$ cat config.mk
export PLATFORM = ihp-sg13g2
export DESIGN_NAME = bin_to_bcd_seq
export DESIGN_NICKNAME = d
export VERILOG_FILES = /design/src/rtl/bin_to_bcd_seq.sv
export SDC_FILE = /design/constraint.sdc
export NUM_CORES = 1
export LEC_CHECK = 0
export ABC_AREA = 0
export BUFFER_PORTS_ARGS = -buffer_cell sg13g2_buf_2
export CAP_MARGIN = 10
export CORE_ASPECT_RATIO = 0.7
export CORE_UTILIZATION = 40
export DETAILED_ROUTE_END_ITERATION = 12
export PLACE_DENSITY_LB_ADDON = 0.15
export SLEW_MARGIN = 0
export SYNTH_ARGS = -nofsm -noshare
export SYNTH_HDL_FRONTEND = slang
export SYNTH_SLANG_ARGS = --single-unit
$ cat constraint.sdc
create_clock -name clk -period 1.23 [get_ports clk]
set_input_delay 0.0615 -clock clk [delete_from_list [all_inputs] [get_ports clk]]
set_output_delay 0.0615 -clock clk [all_outputs]
set_load 0.02 [all_outputs]
$ cat src/rtl/bin_to_bcd_seq.sv
`default_nettype none
// ============================================================================
// Module   : bin_to_bcd_seq
// Brief    : Sequential binary-to-BCD converter (shift-and-add-3, one input
//            bit per clock) with start/done handshake and overflow flag.
//            bcd_out holds bin_in mod 10^DIGITS; overflow flags bin_in that
//            does not fit in DIGITS decimal digits.
// Revision : 1.0 - initial release
// ============================================================================
module bin_to_bcd_seq #(
  parameter int BIN_W  = 8,
  parameter int DIGITS = 3
) (
  input  logic                  clk,
  input  logic                  rst_n,
  input  logic                  start,
  input  logic [BIN_W-1:0]      bin_in,
  output logic                  busy,
  output logic                  done,
  output logic [4*DIGITS-1:0]   bcd_out,
  output logic                  overflow
);

  localparam int BCD_W = 4 * DIGITS;
  localparam int CNT_W = $clog2(BIN_W + 1);

  typedef enum logic [0:0] {
    IDLE = 1'b0,
    CONV = 1'b1
  } state_t;

  state_t             state;
  logic [BIN_W-1:0]   shift_reg;
  logic [BCD_W-1:0]   scratch;
  logic               carry;
  logic [CNT_W-1:0]   cnt;

  logic [BCD_W-1:0]   adjusted;
  logic [BCD_W-1:0]   next_scratch;
  logic               shift_out;

  // Pre-shift correction: a digit of 5..9 becomes 8..12 so that the
  // following doubling carries exactly one ten into the next digit.
  generate
    for (genvar g = 0; g < DIGITS; g++) begin : g_digit
      assign adjusted[4*g +: 4] = (scratch[4*g +: 4] >= 4'd5) ?
                                  (scratch[4*g +: 4] + 4'd3) :
                                  scratch[4*g +: 4];
    end
  endgenerate

  // One doubling step: next binary bit enters the units digit; the bit
  // leaving the top digit is a carry beyond 10^DIGITS.
  assign next_scratch = {adjusted[BCD_W-2:0], shift_reg[BIN_W-1]};
  assign shift_out    = adjusted[BCD_W-1];

  // Control FSM and datapath; all outputs are registered here.
  always_ff @(posedge clk or negedge rst_n) begin
    if (!rst_n) begin
      state     <= IDLE;
      shift_reg <= '0;
      scratch   <= '0;
      carry     <= 1'b0;
      cnt       <= '0;
      busy      <= 1'b0;
      done      <= 1'b0;
      bcd_out   <= '0;
      overflow  <= 1'b0;
    end else begin
      done <= 1'b0;
      case (state)
        IDLE: begin
          if (start) begin
            shift_reg <= bin_in;
            scratch   <= '0;
            carry     <= 1'b0;
            cnt       <= CNT_W'(BIN_W);
            busy      <= 1'b1;
            state     <= CONV;
          end
        end
        CONV: begin
          scratch   <= next_scratch;
          shift_reg <= shift_reg << 1;
          carry     <= carry | shift_out;
          cnt       <= cnt - CNT_W'(1);
          // Last iteration: publish the result straight from the step logic.
          if (cnt == CNT_W'(1)) begin
            bcd_out  <= next_scratch;
            overflow <= carry | shift_out;
            done     <= 1'b1;
            busy     <= 1'b0;
            state    <= IDLE;
          end
        end
        default: state <= IDLE;
      endcase
    end
  end

endmodule
`default_nettype wire

Yosys cells after proc, flatten, opt, wreduce, memory -nomap -nowiden
Index checks and enable logic that the tools add are counted.

word-level totals
  register bits after elaboration = 41

operators by class
  add/subtract/negate cells = 4
  $lt $le $gt $ge = 3
  equality and inequality tests = 3
  mux-type cells = 19
  bitwise operators = 2
  reduce and logical (&&, ||, !) cells = 2

operator list
  operator               number
  $pmux W12 S2           1
  $mux W4                4
  $pmux W8 S2            1
  $add A4 B2 Y4 const B  3
  $ge A4 B3 Y1 const B   3
  $mux W12               1
  $mux W8                1
  $pmux W4 S2            1
  $mux W1                7
  $pmux W1 S2            3
  $eq A4 B1 Y1 const B   1
  $reduce_and A2 Y1      2
  $sub A4 B1 Y4 const B  1
  $ne A2 B1 Y1 const B   1
  $ne A2 B2 Y1 const B   1
  $not A1 Y1             1
  $or A1 B1 Y1           1

Depth between registers and ports, before layout
Gate-level depths: netlist of the first run.

  depth after elaboration = 4
  gate-level depth with buffers = 5

Worst setup path before layout of the first run
Ideal clock, no wire load.

  path type = flip-flop to flip-flop
  from = register state
  to = register bcd_out[11]
  library setup time = 0.122 ns
  arrival = 0.921 ns
  path slack = 0.187 ns
  stages on the path, launching flop included = 6
  buffers on the path = 2
  clock period less this slack = 1.043 ns
  cell sequence = dfrbpq_1 buf_8 nand2_2 nor4_2 buf_8 mux2_1

between the ends
  longest elaborated chain between the ends = 1

RTL lines
  element                             RTL line  RTL
  from (decl)                         32        state_t state;
  from (signal assigned)              60        state <= IDLE;
  from (signal assigned)              79        state <= CONV;
  from (signal assigned)              93        state <= IDLE;
  $reduce_and A2 Y1 (no source line)  --
  to (signal assigned)                89        bcd_out <= next_scratch;
  to (decl)                           20        output logic [4*DIGITS-1:0] bcd_out,

No other way between the ends.
A chain may end at the register's enable or synchronous reset.

Final worst setup path of the first run
  from = register state
  to = register shift_reg[3]

between the ends
  longest elaborated chain between the ends = 2
  elaborated cells between the ends (all ways) = 3
  classes of those cells = eq/ne: 1; mux: 1; bitwise: 1

RTL lines
  element                                      RTL line  RTL
  $not A1 Y1                                   --
  $pmux W8 S2 or $ne A2 B2 Y1 (tied branches)  --
  to (signal assigned)                         74        shift_reg <= bin_in;
  to (signal assigned)                         84        shift_reg <= shift_reg << 1;
  to (decl)                                    33        logic [BIN_W-1:0] shift_reg;

Several ways; a longest one is shown, not always the timed one.

==> results of run 1 <==
## path summary, 6_finish.rpt
path	to	slack [ns]	depth (start not counted)	startpoint
max	shift_reg[3]$_DFFE_PN0P_	0.20	5	state$_DFF_PN0_
min	shift_reg[3]$_DFFE_PN0P_	0.04	3	bin_in[3]
max reg2reg	shift_reg[3]$_DFFE_PN0P_	0.20	5	state$_DFF_PN0_
min reg2reg	shift_reg[7]$_DFFE_PN0P_	0.30	2	shift_reg[6]$_DFFE_PN0P_
max in group asynchronous	bcd_out[2]$_DFFE_PN0P_	0.80	3	rst_n
min in group asynchronous	overflow$_DFFE_PN0P_	0.05	1	rst_n
## cell usage after synthesis (5+ instances only)
master | n | area, um2
sg13g2_a21o_1 | 10 | 127
sg13g2_a21oi_1 | 12 | 109
sg13g2_buf_1 | 7 | 50.8
sg13g2_dfrbpq_1 | 41 | 2010
sg13g2_inv_1 | 7 | 38.1
sg13g2_mux2_1 | 27 | 490
sg13g2_nand2_1 | 8 | 58.1
sg13g2_nand2b_1 | 9 | 81.6
sg13g2_nor2_1 | 8 | 58.1
sg13g2_nor2b_1 | 22 | 200
sg13g2_o21ai_1 | 17 | 154
sg13g2_or2_1 | 5 | 45.4
## routing by layer
metal | up-vias | track usage [%] | share of wire (%)
Metal5 | - | 0 | 0
Metal4 | 0 | 0 | 0.41
Metal1 | 791 | - | -
Metal2 | 679 | 12.9 | 53
Metal3 | 6 | 9.05 | 47
## logic make-up (layout without fill, tap and decap cells)
group                  Yosys count  in the layout  synth area share, %
flip-flops                      41             41                 54.7
XOR/XNOR                         4              4                 1.58
AO/OA/AOI/OAI                   42             42                 11.5
AND/OR/NAND/NOR                 62             62                 15.2
buffers and inverters           16             69                 3.70
multiplexers                    27             27                 13.3
## layout by cell type, fill, tap and decap left out, types with 4 or more instances in the layout
| cell | instances |
|---|---|
| sg13g2_dfrbpq_1 | 41 |
| sg13g2_nand2b_1 | 9 |
| sg13g2_nor2_1 | 8 |
| sg13g2_mux2_1 | 27 |
| sg13g2_nor3_1 | 4 |
| sg13g2_or2_1 | 5 |
| sg13g2_a21o_1 | 10 |
| sg13g2_inv_1 | 14 |
| sg13g2_o21ai_1 | 17 |
| sg13g2_buf_1 | 17 |
| sg13g2_nor2b_1 | 22 |
| sg13g2_nand2_1 | 8 |
| sg13g2_buf_2 | 28 |
| sg13g2_a21oi_1 | 12 |
| sg13g2_buf_4 | 9 |
## critical path: cells and delay by family, from the launching register on
family	cells	cell delay [ns]
flip-flops	1	0.22
AND/OR/NAND/NOR	1	0.08
AO/OA/AOI/OAI	1	0.04
buffers and inverters	3	0.56
## power groups by stage
| stage | registers (mW) | logic, mW | clock network [mW] |
|---|---|---|---|
| floorplan | 2.99 | 1.24 | 0 |
| global placement | 2.94 | 1.68 | 0 |
| detailed placement | 2.96 | 1.71 | 0 |
| CTS | 2.94 | 1.73 | 0.621 |
| global route | 3.00 | 1.90 | 0.686 |
| finish | 2.94 | 1.71 | 0.606 |
## what timing repair did
action,4_1_cts,5_1_grt
setup endpoints to repair,0,0
endpoints found under the hold margin,0,1
hold buffers,0,1
## cell type report
type	count	area share, %
Inverter	7	0.921
Multi-Input combinational cell	135	37.0
Clock inverter	7	0.921
Timing Repair Buffer	46	9.51
Clock buffer	9	3.16
Sequential cell	41	48.5
## through the flow
stage / std cells / total power [mW] / worst slack, ns / utilization (%)
finish: 245 / 5.26 / 0.203 / 47.9
global route: 245 / 5.58 / 0.0951 / 47.9
CTS: 244 / 5.29 / 0.206 / 47.7
detailed placement: 228 / 4.67 / 0.222 / 45.8
global placement: 228 / 4.62 / 0.252 / 45.8
floorplan: 192 / 4.22 / 0.187 / -
==> results_tabular.tex, run 1 <==
\begin{tabular}{lr}
\hline
Metric & Value \\
\hline
\multicolumn{2}{l}{\textbf{Yosys}} \\
\quad Net count of the mapped netlist & approximately 200 \\
\quad Synth warn & 1 \\
\quad Top\_reg\_cell synth & sg13g2\_dfrbpq\_1 \\
\quad Total standard cell area after synthesis & about 3700 um2 \\
\quad Fraction of the yosys area taken by sequential cells & 54.7\% \\
\quad Yosys reg bits & 41 \\
\quad Post-synthesis cell type count & 21 \\
\quad Average size of a mapped cell & approximately 19 um2 \\
\quad Number of instances in the synthesized netlist & about 190 \\
\multicolumn{2}{l}{\textbf{Routing}} \\
\quad Via count & between 1000 and 1500 \\
\quad First-pass DRT Iterations & 3 \\
\quad DRC marker count from the first detailed-route iteration & slightly above 80 \\
\quad Via/cell ratio & $\sim$6 \\
\quad WL Metal4 & 25 um \\
\quad Metal3 Wirelength & a little under 3000 um \\
\quad Number of design rule violations left after detail routing & 0 \\
\quad Total wirelength of the detailed-routed design & approximately 6100 um \\
\quad Count of nets left with antenna violations after detail routing & 0 \\
\quad Wire length on Metal2 & 3220 um \\
\quad Average wire per cell in the routed design & $\sim$25 um \\
\multicolumn{2}{l}{\textbf{Floorplan}} \\
\quad Inserted tap cell count & 0 \\
\quad Die extent in y & approximately 120 um \\
\quad Die area & approximately 17000 um2 \\
\quad \# rows & 20 \\
\quad Core area & 8640 um2 \\
\quad Starting density of the core & 42.5\% \\
\quad Chip width & roughly 150 um \\
\quad I/O pin count & 26 \\
\multicolumn{2}{l}{\textbf{Final layout}} \\
\quad Share of cells above drive strength 1 & between 10\% and 20\% \\
\quad Area taken by flip-flops and latches & $\sim$2000 um2 \\
\quad Final Instance Area & 4140 um2 \\
\quad Synth-to-Final Area Change & 12.6\% \\
\quad Multi-input gate area in the final layout & between 1500 and 2000 um2 \\
\quad Layout fillers & between 500 and 600 \\
\quad Final net count & 251 \\
\quad Antenna diode count & 0 \\
\multicolumn{2}{l}{\textbf{STA}} \\
\quad Final worst hold slack & a little over 0.04 ns \\
\quad Period utilization & a little over four fifths \\
\quad Setup repair after global routing missed its margin & no \\
\quad Final worst clock skew & between 0.005 and 0.006 ns \\
\quad Clock period minus final worst setup slack & roughly 1.0 ns \\
\quad Final TNS setup & 0 ns \\
\quad Slew HR & 90.4\% \\
\quad Transition at the pin with the smallest max-transition slack & 0.241 ns \\
\quad Top achievable clock speed & 974 MHz \\
\quad Final count of hold timing violations & 0 \\
\quad Setup violation total in the final timing report & 0 \\
\quad Number of pins with negative max-slew slack in the final report & 0 \\
\quad Pins over their fanout limit & 0 \\
\multicolumn{2}{l}{\textbf{Clock tree}} \\
\quad Deepest level of the CTS H-tree & 3 \\
\quad Worst-case clock buffer depth & 2 \\
\quad Clock tree from TritonCTS & built \\
\quad Clk sink count & 41 \\
\quad Library cell used as clock root buffer & sg13g2\_buf\_4 \\
\quad Clock-pin transition on the worst setup and hold timing paths & about 0.050 ns \\
\quad Clock latency at the later pin of the worst-skew pair & $\sim$0.23 ns \\
\quad Total clock buffers created by CTS & 9 \\
\quad PostCTS Resize Cnt & 0 \\
\quad Post-CTS repair timing setup buffer count & 0 \\
\multicolumn{2}{l}{\textbf{Power and ir drop}} \\
\quad Peak supply drop & 9.22 mV \\
\quad Net switching power of the design & 1.40 mW \\
\quad Static Leak & around 300 nW \\
\quad Fraction of power spent switching nets & between 20\% and 30\% \\
\quad Combinational fraction of design power & roughly a third \\
\quad Share of power burned in the clock network & a little under an eighth \\
\quad Power density cells & between 1000 and 1500 nW/um2 \\
\quad Proportion of power drawn by flip-flops and latches & approximately 56\% \\
\quad Internal power consumption & just under 4 mW \\
\multicolumn{2}{l}{\textbf{Global routing}} \\
\quad Wire length of the first global-routing pass & $\sim$10000 um \\
\quad GRT Total Usage & about 5.4\% \\
\quad Largest net degree at the start of global routing & 9 \\
\quad Leftover overflow at the end of global routing & 0 \\
\quad Initial antenna violation count & 0 \\
\quad Vias in the first global route & 1609 \\
\multicolumn{2}{l}{\textbf{Hold path}} \\
\quad Path class of the lowest-slack min-delay path & in -> reg \\
\multicolumn{2}{l}{\textbf{Setup path}} \\
\quad Critical Path RT & 1.33 ns \\
\quad Crit-path max FO & 8 \\
\quad Ordered list of cells on the worst path & buf\_1, buf\_1, buf\_1, nand2\_1, o21ai\_1 \\
\quad Arrival @ worst endpoint & between 1 and 1.5 ns \\
\quad Cell with the biggest individual delay on the critical path & sg13g2\_dfrbpq\_1 \\
\quad Startpoint type of the worst setup path & flop \\
\quad Sort of element at the end of the critical path & flop \\
\quad Most Frequent Cell on Critical Path & sg13g2\_buf\_1 \\
\quad Stage delay of the slowest cell on the critical path & roughly 0.22 ns \\
\quad Worst Path Class, Setup & reg -> reg \\
\multicolumn{2}{l}{\textbf{Placement}} \\
\quad Placed wire-length estimate & about 4500 um \\
\quad Placement-stage cell area & 3950 um2 \\
\quad Number of buffers inserted by port buffering & 25 \\
\quad Placer's final routability congestion estimate & about 0.47 \\
\multicolumn{2}{l}{\textbf{Flow run}} \\
\quad Total of max-cap violations & 0 \\
\multicolumn{2}{l}{\textbf{Run status}} \\
\quad Status & finished, final reports clean \\
\hline
\end{tabular}
Note: power is estimated with default switching activity, not from simulation.
==> run 2: changes to the inputs <==
--- a/config.mk
+++ b/config.mk
@@ -5,7 +5,7 @@
 export SDC_FILE = /design/constraint.sdc
 export NUM_CORES = 1
 export LEC_CHECK = 0
-export ABC_AREA = 0
+export ABC_AREA = 1
 export BUFFER_PORTS_ARGS = -buffer_cell sg13g2_buf_2
 export CAP_MARGIN = 10
 export CORE_ASPECT_RATIO = 0.7
==> constraint.sdc (replaced) <==
create_clock -name clk -period 0.9 [get_ports clk]
set_input_delay 0.045 -clock clk [delete_from_list [all_inputs] [get_ports clk]]
set_output_delay 0.045 -clock clk [all_outputs]
set_load 0.02 [all_outputs]
==> run 2 against run 1 <==
Fmax grew 18%. Power increased by 33%. Cell count grew 11%. Utilization is 3.7 points higher. Hold slack got worse by 0.027 ns. Via count hardly changed. Critical path depth is 1 lower. Sequential share of layout area up 1.3 points. Largest cell class unchanged.
==> results_tabular.tex, run 2 <==
\begin{tabular}{lr}
\hline
Metric & Value \\
\hline
\multicolumn{2}{l}{\textbf{Global routing}} \\
\quad Leftover overflow at the end of global routing & 0 (unchanged) \\
\quad Vias in the first global route & 1528 (-5.0\%) \\
\quad Wire length of the first global-routing pass & 9050 um (-10\%) \\
\quad Initial antenna violation count & 0 (unchanged) \\
\quad GRT Total Usage & 5.26\% (-0.11 points) \\
\quad Largest net degree at the start of global routing & 9 (unchanged) \\
\multicolumn{2}{l}{\textbf{Yosys}} \\
\quad Total standard cell area after synthesis & 3350 um2 (-8.8\%) \\
\quad Yosys reg bits & 41 (unchanged) \\
\quad Average size of a mapped cell & 16.4 um2 (-14\%) \\
\quad Cell with the most instances after synthesis & sg13g2\_nand2\_1 \\
\quad Top\_reg\_cell synth & sg13g2\_dfrbpq\_1 \\
\quad Synth warn & 1 (unchanged) \\
\quad Area share of the largest cell type after synthesis & 60.0\% (+5.3 points) \\
\quad Post-synthesis cell type count & 19 (-9.5\%) \\
\quad Top cell types by occurrence after synthesis & sg13g2\_nand2\_1, sg13g2\_dfrbpq\_1, sg13g2\_inv\_1, sg13g2\_o21ai\_1, sg13g2\_nand3\_1 \\
\quad Cell accounting for the most synthesized area & sg13g2\_dfrbpq\_1 \\
\quad Net count of the mapped netlist & 215 (+5.9\%) \\
\quad Largest cells by area after synthesis & sg13g2\_dfrbpq\_1, sg13g2\_nand2\_1, sg13g2\_o21ai\_1 \\
\quad Number of instances in the synthesized netlist & 204 (+6.3\%) \\
\quad Fraction of the yosys area taken by sequential cells & 60.0\% (+5.3 points) \\
\multicolumn{2}{l}{\textbf{Hold path}} \\
\quad Path class of the lowest-slack min-delay path & in -> reg \\
\multicolumn{2}{l}{\textbf{Final layout}} \\
\quad Number of standard cells in the final layout excluding fillers & 273 (+11\%) \\
\quad Antenna diode count & 0 (unchanged) \\
\quad Leading cell type in the layout, fill and taps excluded & sg13g2\_nand2\_1 \\
\quad Final Instance Area & 4040 um2 (-2.4\%) \\
\quad Final standard cell utilization of the core & 51.6\% (+3.7 points) \\
\quad Final net count & 279 (+11\%) \\
\quad Layout fillers & 455 (-13\%) \\
\quad Synth-to-Final Area Change & 20.6\% \\
\quad Share of cells above drive strength 1 & 19.4\% (+3.5 points) \\
\quad Commonest cells after routing, fill and taps aside & sg13g2\_nand2\_1, sg13g2\_dfrbpq\_1, sg13g2\_buf\_2 \\
\multicolumn{2}{l}{\textbf{Setup path}} \\
\quad Stage delay of the slowest cell on the critical path & 0.20 ns (-0.02 ns) \\
\quad Ordered list of cells on the worst path & nor3\_2, nor2b\_2, inv\_1, a21o\_1 \\
\quad Startpoint type of the worst setup path & flop \\
\quad Worst Path Class, Setup & reg -> reg \\
\quad Crit-path max FO & 6 (-2) \\
\quad Arrival @ worst endpoint & 0.99 ns (-0.14 ns) \\
\quad Buffers and inverters on the worst path & 1 (-2) \\
\quad Cell family with most CP delay & simple AND/OR/NAND/NOR gates \\
\quad Critical Path RT & 1.02 ns (-0.31 ns) \\
\quad Sort of element at the end of the critical path & flop \\
\quad Cell with the biggest individual delay on the critical path & sg13g2\_dfrbpq\_2 \\
\multicolumn{2}{l}{\textbf{Placement}} \\
\quad Placement-stage cell area & 3700 um2 (-6.5\%) \\
\quad Placed wire-length estimate & 4240 um (-6.5\%) \\
\quad Placed Cells & 249 (+9.2\%) \\
\quad Worst slack, placed & -0.0181 ns (-0.240 ns) \\
\quad Placer's final routability congestion estimate & 0.476 (+1.8\%) \\
\quad Number of buffers inserted by port buffering & 25 (unchanged) \\
\multicolumn{2}{l}{\textbf{STA}} \\
\quad Pins over their fanout limit & 0 (unchanged) \\
\quad Min setup slack post-route & 0.0267 ns (-0.176 ns) \\
\quad Top achievable clock speed & 1150 MHz (+18\%) \\
\quad Transition at the pin with the smallest max-transition slack & 0.241 ns (+0.000219 ns) \\
\quad Period utilization & 97.0\% (+14 points) \\
\quad Number of pins with negative max-slew slack in the final report & 0 (unchanged) \\
\quad Final count of hold timing violations & 0 (unchanged) \\
\quad Setup violation total in the final timing report & 0 (unchanged) \\
\quad Final worst clock skew & 0.00265 ns (-0.00256 ns) \\
\quad Setup repair after global routing missed its margin & yes \\
\quad Clock period minus final worst setup slack & 0.873 ns (-0.154 ns) \\
\quad Final worst hold slack & 0.0145 ns (-0.0268 ns) \\
\quad Final TNS setup & 0 ns (unchanged) \\
\quad Slew HR & 90.4\% (about the same) \\
\multicolumn{2}{l}{\textbf{Routing}} \\
\quad Via/cell ratio & 5.40 (-10\%) \\
\quad Number of design rule violations left after detail routing & 0 (unchanged) \\
\quad Total wirelength of the detailed-routed design & 5710 um (-6.8\%) \\
\quad Count of nets left with antenna violations after detail routing & 0 (unchanged) \\
\quad DRC marker count from the first detailed-route iteration & 48 (-41\%) \\
\quad Average wire per cell in the routed design & 20.9 um (-16\%) \\
\quad First-pass DRT Iterations & 4 (+1) \\
\quad Via count & 1475 (-0.068\%) \\
\multicolumn{2}{l}{\textbf{Clock tree}} \\
\quad Worst-case clock buffer depth & 2 (unchanged) \\
\quad Total clock buffers created by CTS & 9 (unchanged) \\
\quad Clock tree from TritonCTS & built \\
\quad Library cell used as clock root buffer & sg13g2\_buf\_4 \\
\quad Clock latency at the later pin of the worst-skew pair & 0.23 ns (about the same) \\
\quad Deepest level of the CTS H-tree & 3 (unchanged) \\
\quad Clock-pin transition on the worst setup and hold timing paths & 0.04 ns (about the same) \\
\quad Clk sink count & 41 (unchanged) \\
\multicolumn{2}{l}{\textbf{Run status}} \\
\quad Status & finished, final reports clean \\
\multicolumn{2}{l}{\textbf{Floorplan}} \\
\quad Starting density of the core & 42.8\% (+0.26 points) \\
\quad I/O pin count & 26 (unchanged) \\
\quad Die extent in y & 112 um (-3.1\%) \\
\quad \# rows & 19 (-5.0\%) \\
\quad Core area & 7830 um2 (-9.4\%) \\
\quad Chip width & 144 um (-3.5\%) \\
\quad Inserted tap cell count & 0 (unchanged) \\
\quad Die area & 16100 um2 (-6.5\%) \\
\multicolumn{2}{l}{\textbf{Flow run}} \\
\quad Total of max-cap violations & 0 (unchanged) \\
\multicolumn{2}{l}{\textbf{Power and ir drop}} \\
\quad Static Leak & 258 nW (-14\%) \\
\quad Peak supply drop & 18.4 mV (+99\%) \\
\quad Power density cells & 1730 nW/um2 (+36\%) \\
\quad Design Power & 6.99 mW (+33\%) \\
\hline
\end{tabular}
-- run 2: layout make-up --
| class | instances | area, um2 | share of cell area (%) |
|---|---|---|---|
| timing repair buffer | 59 | 562 | 13.9 |
| multi-input combinational | 136 | 1180 | 29.2 |
| clock inverter | 7 | 38.1 | 0.943 |
| inverter | 21 | 116 | 2.87 |
| sequential | 41 | 2010 | 49.8 |
| clock buffer | 9 | 131 | 3.23 |
-- run 2: cells by family (layout without fill, tap and decap cells) --
group                  Yosys count  after routing  synth area share (%)
AO/OA/AOI/OAI                   27             27                  7.42
XOR/XNOR                         5              5                  2.17
buffers and inverters           27             96                  5.58
flip-flops                      41             41                  60.0
multiplexers                     3              3                  1.63
AND/OR/NAND/NOR                101            101                  23.2
-- run 2: power breakdown --
group	switching, mW	internal (mW)	total, mW
sequential	0.280	3.64	3.92
combinational	1.31	0.936	2.24
clock	0.435	0.390	0.826
-- run 2: layer usage --
metal / GRT usage [%] / wire length (um) / vias to the layer above
Metal1: - / - / 808
Metal5: 0 / 0 / -
Metal3: 9.23 / 2800 / 23
Metal4: 0 / 144 / 0
Metal2: 12.2 / 2770 / 644
-- run 2: worst paths after layout --
check | start | to | slack, ns | cells past startpoint
setup / recovery | cnt[1]$_DFFE_PN0P_ | busy$_DFFE_PN0P_ | 0.03 | 4
hold / removal | bin_in[4] | shift_reg[4]$_DFFE_PN0P_ | 0.01 | 3
setup reg to reg | cnt[1]$_DFFE_PN0P_ | busy$_DFFE_PN0P_ | 0.03 | 4
hold reg to reg | scratch[4]$_DFFE_PN0P_ | scratch[4]$_DFFE_PN0P_ | 0.30 | 2
max in group asynchronous | rst_n | shift_reg[4]$_DFFE_PN0P_ | 0.56 | 2
min in group asynchronous | rst_n | scratch[8]$_DFFE_PN0P_ | 0.13 | 2
-- run 2: repair_timing --
| action | CTS | global route |
|---|---|---|
| hold endpoints to repair | 7 | 0 |
| hold buffers | 7 | 0 |
| resized for setup | 1 | 15 |
| pin swaps | 0 | 2 |
| setup endpoints to repair | 2 | 30 |
| setup buffers | 0 | 1 |
-- run 2: worst register-to-register path, stage by stage (launching register included) --
cell             delay, ns
sg13g2_dfrbpq_2       0.20
sg13g2_nor3_2         0.10
sg13g2_nor2b_2        0.19
sg13g2_inv_1          0.14
sg13g2_a21o_1         0.13
==> run 3: changes to the inputs <==
--- a/config.mk
+++ b/config.mk
@@ -11,6 +11,7 @@
 export CORE_ASPECT_RATIO = 0.7
 export CORE_UTILIZATION = 40
 export DETAILED_ROUTE_END_ITERATION = 12
+export MAX_ROUTING_LAYER = Metal4
 export PLACE_DENSITY_LB_ADDON = 0.15
 export SLEW_MARGIN = 0
 export SYNTH_ARGS = -nofsm -noshare
==> constraint.sdc (replaced) <==
create_clock -name clk -period 0.9 [get_ports clk]
set_input_delay 0.09 -clock clk [delete_from_list [all_inputs] [get_ports clk]]
set_output_delay 0.09 -clock clk [all_outputs]
set_load 0.02 [all_outputs]
==> run 3 against run 2 <==
First-iteration DRC count is 27% higher. Global-route usage is 2.0 points higher. Setup slack worse by 0.0071 ns. Combinational power hardly changed. Clock-buffer cell count stayed put. Hold slack better by 0.026 ns. Non-clock buffer count is 6 lower. Power is 0.23% lower.
==> results_tabular.tex, run 3 (same netlist as run 2, synthesis figures left out) <==
\begin{tabular}{lr}
\hline
Metric & Value \\
\hline
\multicolumn{2}{l}{\textbf{Run status}} \\
\quad Status & finished, final reports clean \\
\multicolumn{2}{l}{\textbf{Floorplan}} \\
\quad Die extent in y & 112 um (unchanged) \\
\quad \# rows & 19 (unchanged) \\
\quad Chip width & 144 um (unchanged) \\
\quad Die area & 16100 um2 (unchanged) \\
\quad Core area & 7830 um2 (unchanged) \\
\quad Starting density of the core & 42.8\% (unchanged) \\
\quad I/O pin count & 26 (unchanged) \\
\quad Inserted tap cell count & 0 (unchanged) \\
\multicolumn{2}{l}{\textbf{Routing}} \\
\quad Average wire per cell in the routed design & 21.3 um (+1.8\%) \\
\quad Total wirelength of the detailed-routed design & 5690 um (-0.42\%) \\
\quad Count of nets left with antenna violations after detail routing & 0 (unchanged) \\
\quad DRC marker count from the first detailed-route iteration & 61 (+27\%) \\
\quad First-pass DRT Iterations & 4 (unchanged) \\
\quad Number of design rule violations left after detail routing & 0 (unchanged) \\
\quad Via count & 1449 (-1.8\%) \\
\quad Via/cell ratio & 5.43 (+0.44\%) \\
\multicolumn{2}{l}{\textbf{Setup path}} \\
\quad Ordered list of cells on the worst path & nor3\_2, nor2b\_2, inv\_1, a21o\_1 \\
\quad Stage delay of the slowest cell on the critical path & 0.20 ns (about the same) \\
\quad Cell family with most CP delay & simple AND/OR/NAND/NOR gates \\
\quad Cell with the biggest individual delay on the critical path & sg13g2\_dfrbpq\_2 \\
\quad Crit-path max FO & 6 (unchanged) \\
\quad Sort of element at the end of the critical path & flop \\
\quad Critical Path RT & 1.02 ns (about the same) \\
\quad Startpoint type of the worst setup path & flop \\
\quad Buffers and inverters on the worst path & 1 (unchanged) \\
\quad Arrival @ worst endpoint & 1.00 ns (about the same) \\
\quad Worst Path Class, Setup & reg -> reg \\
\multicolumn{2}{l}{\textbf{STA}} \\
\quad Clock period minus final worst setup slack & 0.880 ns (+0.00707 ns) \\
\quad Period utilization & 97.8\% (+0.79 points) \\
\quad Top achievable clock speed & 1140 MHz (-0.80\%) \\
\quad Slew HR & 90.5\% (+0.15 points) \\
\quad Setup repair after global routing missed its margin & yes \\
\quad Final worst clock skew & 0.00300 ns (+0.000357 ns) \\
\quad Setup violation total in the final timing report & 0 (unchanged) \\
\quad Transition at the pin with the smallest max-transition slack & 0.237 ns (-0.00365 ns) \\
\quad Number of pins with negative max-slew slack in the final report & 0 (unchanged) \\
\quad Final worst hold slack & 0.0408 ns (+0.0262 ns) \\
\quad Final count of hold timing violations & 0 (unchanged) \\
\quad Pins over their fanout limit & 0 (unchanged) \\
\multicolumn{2}{l}{\textbf{Clock tree}} \\
\quad Clock tree from TritonCTS & built \\
\quad Worst-case clock buffer depth & 2 (unchanged) \\
\quad Library cell used as clock root buffer & sg13g2\_buf\_4 \\
\quad Total clock buffers created by CTS & 9 (unchanged) \\
\quad Clock latency at the later pin of the worst-skew pair & 0.23 ns (about the same) \\
\quad Clk sink count & 41 (unchanged) \\
\quad Clock-pin transition on the worst setup and hold timing paths & 0.05 ns (about the same) \\
\quad Deepest level of the CTS H-tree & 3 (unchanged) \\
\multicolumn{2}{l}{\textbf{Hold path}} \\
\quad Path class of the lowest-slack min-delay path & in -> reg \\
\multicolumn{2}{l}{\textbf{Global routing}} \\
\quad GRT Total Usage & 7.30\% (+2.0 points) \\
\quad Largest net degree at the start of global routing & 9 (unchanged) \\
\quad Leftover overflow at the end of global routing & 0 (unchanged) \\
\quad Initial antenna violation count & 0 (unchanged) \\
\quad Wire length of the first global-routing pass & 8930 um (-1.3\%) \\
\quad Vias in the first global route & 1517 (-0.72\%) \\
\multicolumn{2}{l}{\textbf{Power and ir drop}} \\
\quad Static Leak & 262 nW (+1.5\%) \\
\quad Peak supply drop & 18.4 mV (about the same) \\
\quad Power density cells & 1770 nW/um2 (+2.2\%) \\
\quad Design Power & 6.97 mW (-0.23\%) \\
\multicolumn{2}{l}{\textbf{Final layout}} \\
\quad Final net count & 273 (-2.2\%) \\
\quad Synth-to-Final Area Change & 17.7\% \\
\quad Leading cell type in the layout, fill and taps excluded & sg13g2\_nand2\_1 \\
\quad Share of cells above drive strength 1 & 19.9\% (+0.44 points) \\
\quad Antenna diode count & 0 (unchanged) \\
\quad Commonest cells after routing, fill and taps aside & sg13g2\_nand2\_1, sg13g2\_dfrbpq\_1, sg13g2\_buf\_2 \\
\multicolumn{2}{l}{\textbf{Placement}} \\
\quad Placer's final routability congestion estimate & 0.588 (+23\%) \\
\quad Number of buffers inserted by port buffering & 25 (unchanged) \\
\quad Placed wire-length estimate & 4240 um (unchanged) \\
\multicolumn{2}{l}{\textbf{Flow run}} \\
\quad Total of max-cap violations & 0 (unchanged) \\
\hline
\end{tabular}
==> run 3: cell types whose count changed in the layout (fill, tap and decap cells not counted), sizes merged <==
cell and change:
dlygate4sd3 -6
==> run 3: per-stage QoR <==
step           instance area (um2)   TNS [ns]  utilization [%]  std cells  setup WS, ns
2_1_floorplan                 3350          0                -        204        0.0870
5_1_grt                       3940     -0.247             50.4        267       -0.0452
3_5_place_dp                  3700    -0.0280             47.2        249       -0.0181
4_1_cts                       3870  -0.000547             49.5        265     -0.000547
6_report                      3940          0             50.4        267        0.0196
3_3_place_gp                  3700          0             47.2        249        0.0364
==> run 3: final timing paths <==
check / slack (ns) / from / depth (start not counted) / to
min reg2reg: 0.30 / scratch[4]$_DFFE_PN0P_ / 2 / scratch[4]$_DFFE_PN0P_
max in group asynchronous: 0.52 / rst_n / 2 / shift_reg[4]$_DFFE_PN0P_
max reg2reg: 0.02 / cnt[1]$_DFFE_PN0P_ / 4 / busy$_DFFE_PN0P_
min in group asynchronous: 0.18 / rst_n / 2 / scratch[8]$_DFFE_PN0P_
max: 0.02 / cnt[1]$_DFFE_PN0P_ / 4 / busy$_DFFE_PN0P_
min: 0.04 / bin_in[3] / 3 / shift_reg[3]$_DFFE_PN0P_
==> run 3: routing by layer <==
metal	up-vias	track usage, %	wire length, um
Metal2	637	12.0	2820
Metal1	798	-	-
Metal4	0	0	78
Metal3	14	9.16	2790
Metal5	-	-	0
==> run 3: timing repair <==
item / CTS / global route
hold endpoints to repair: 0 / 1
pin swaps: 0 / 2
hold buffers: 0 / 1
setup buffers: 0 / 1
setup endpoints to repair: 2 / 30
resized for setup: 1 / 15
==> run 3: report_power, final <==
group / switching [mW] / total (mW) / internal (mW)
clock: 0.435 / 0.825 / 0.391
combinational: 1.30 / 2.23 / 0.922
sequential: 0.282 / 3.92 / 3.64
==> run 3: cell type report <==
| type | instances | area [um2] |
|---|---|---|
| Fill cell | 461 | 3880 |
| Sequential cell | 41 | 2010 |
| Multi-Input combinational cell | 136 | 1180 |
| Timing Repair Buffer | 53 | 464 |
| Clock buffer | 9 | 131 |
| Inverter | 21 | 116 |
| Clock inverter | 7 | 38.1 |
==> run 3: tightest hold or removal path: cells and delay by family <==
family	cells	cell delay, ns
AND/OR/NAND/NOR	2	0.08
buffers and inverters	1	0.06
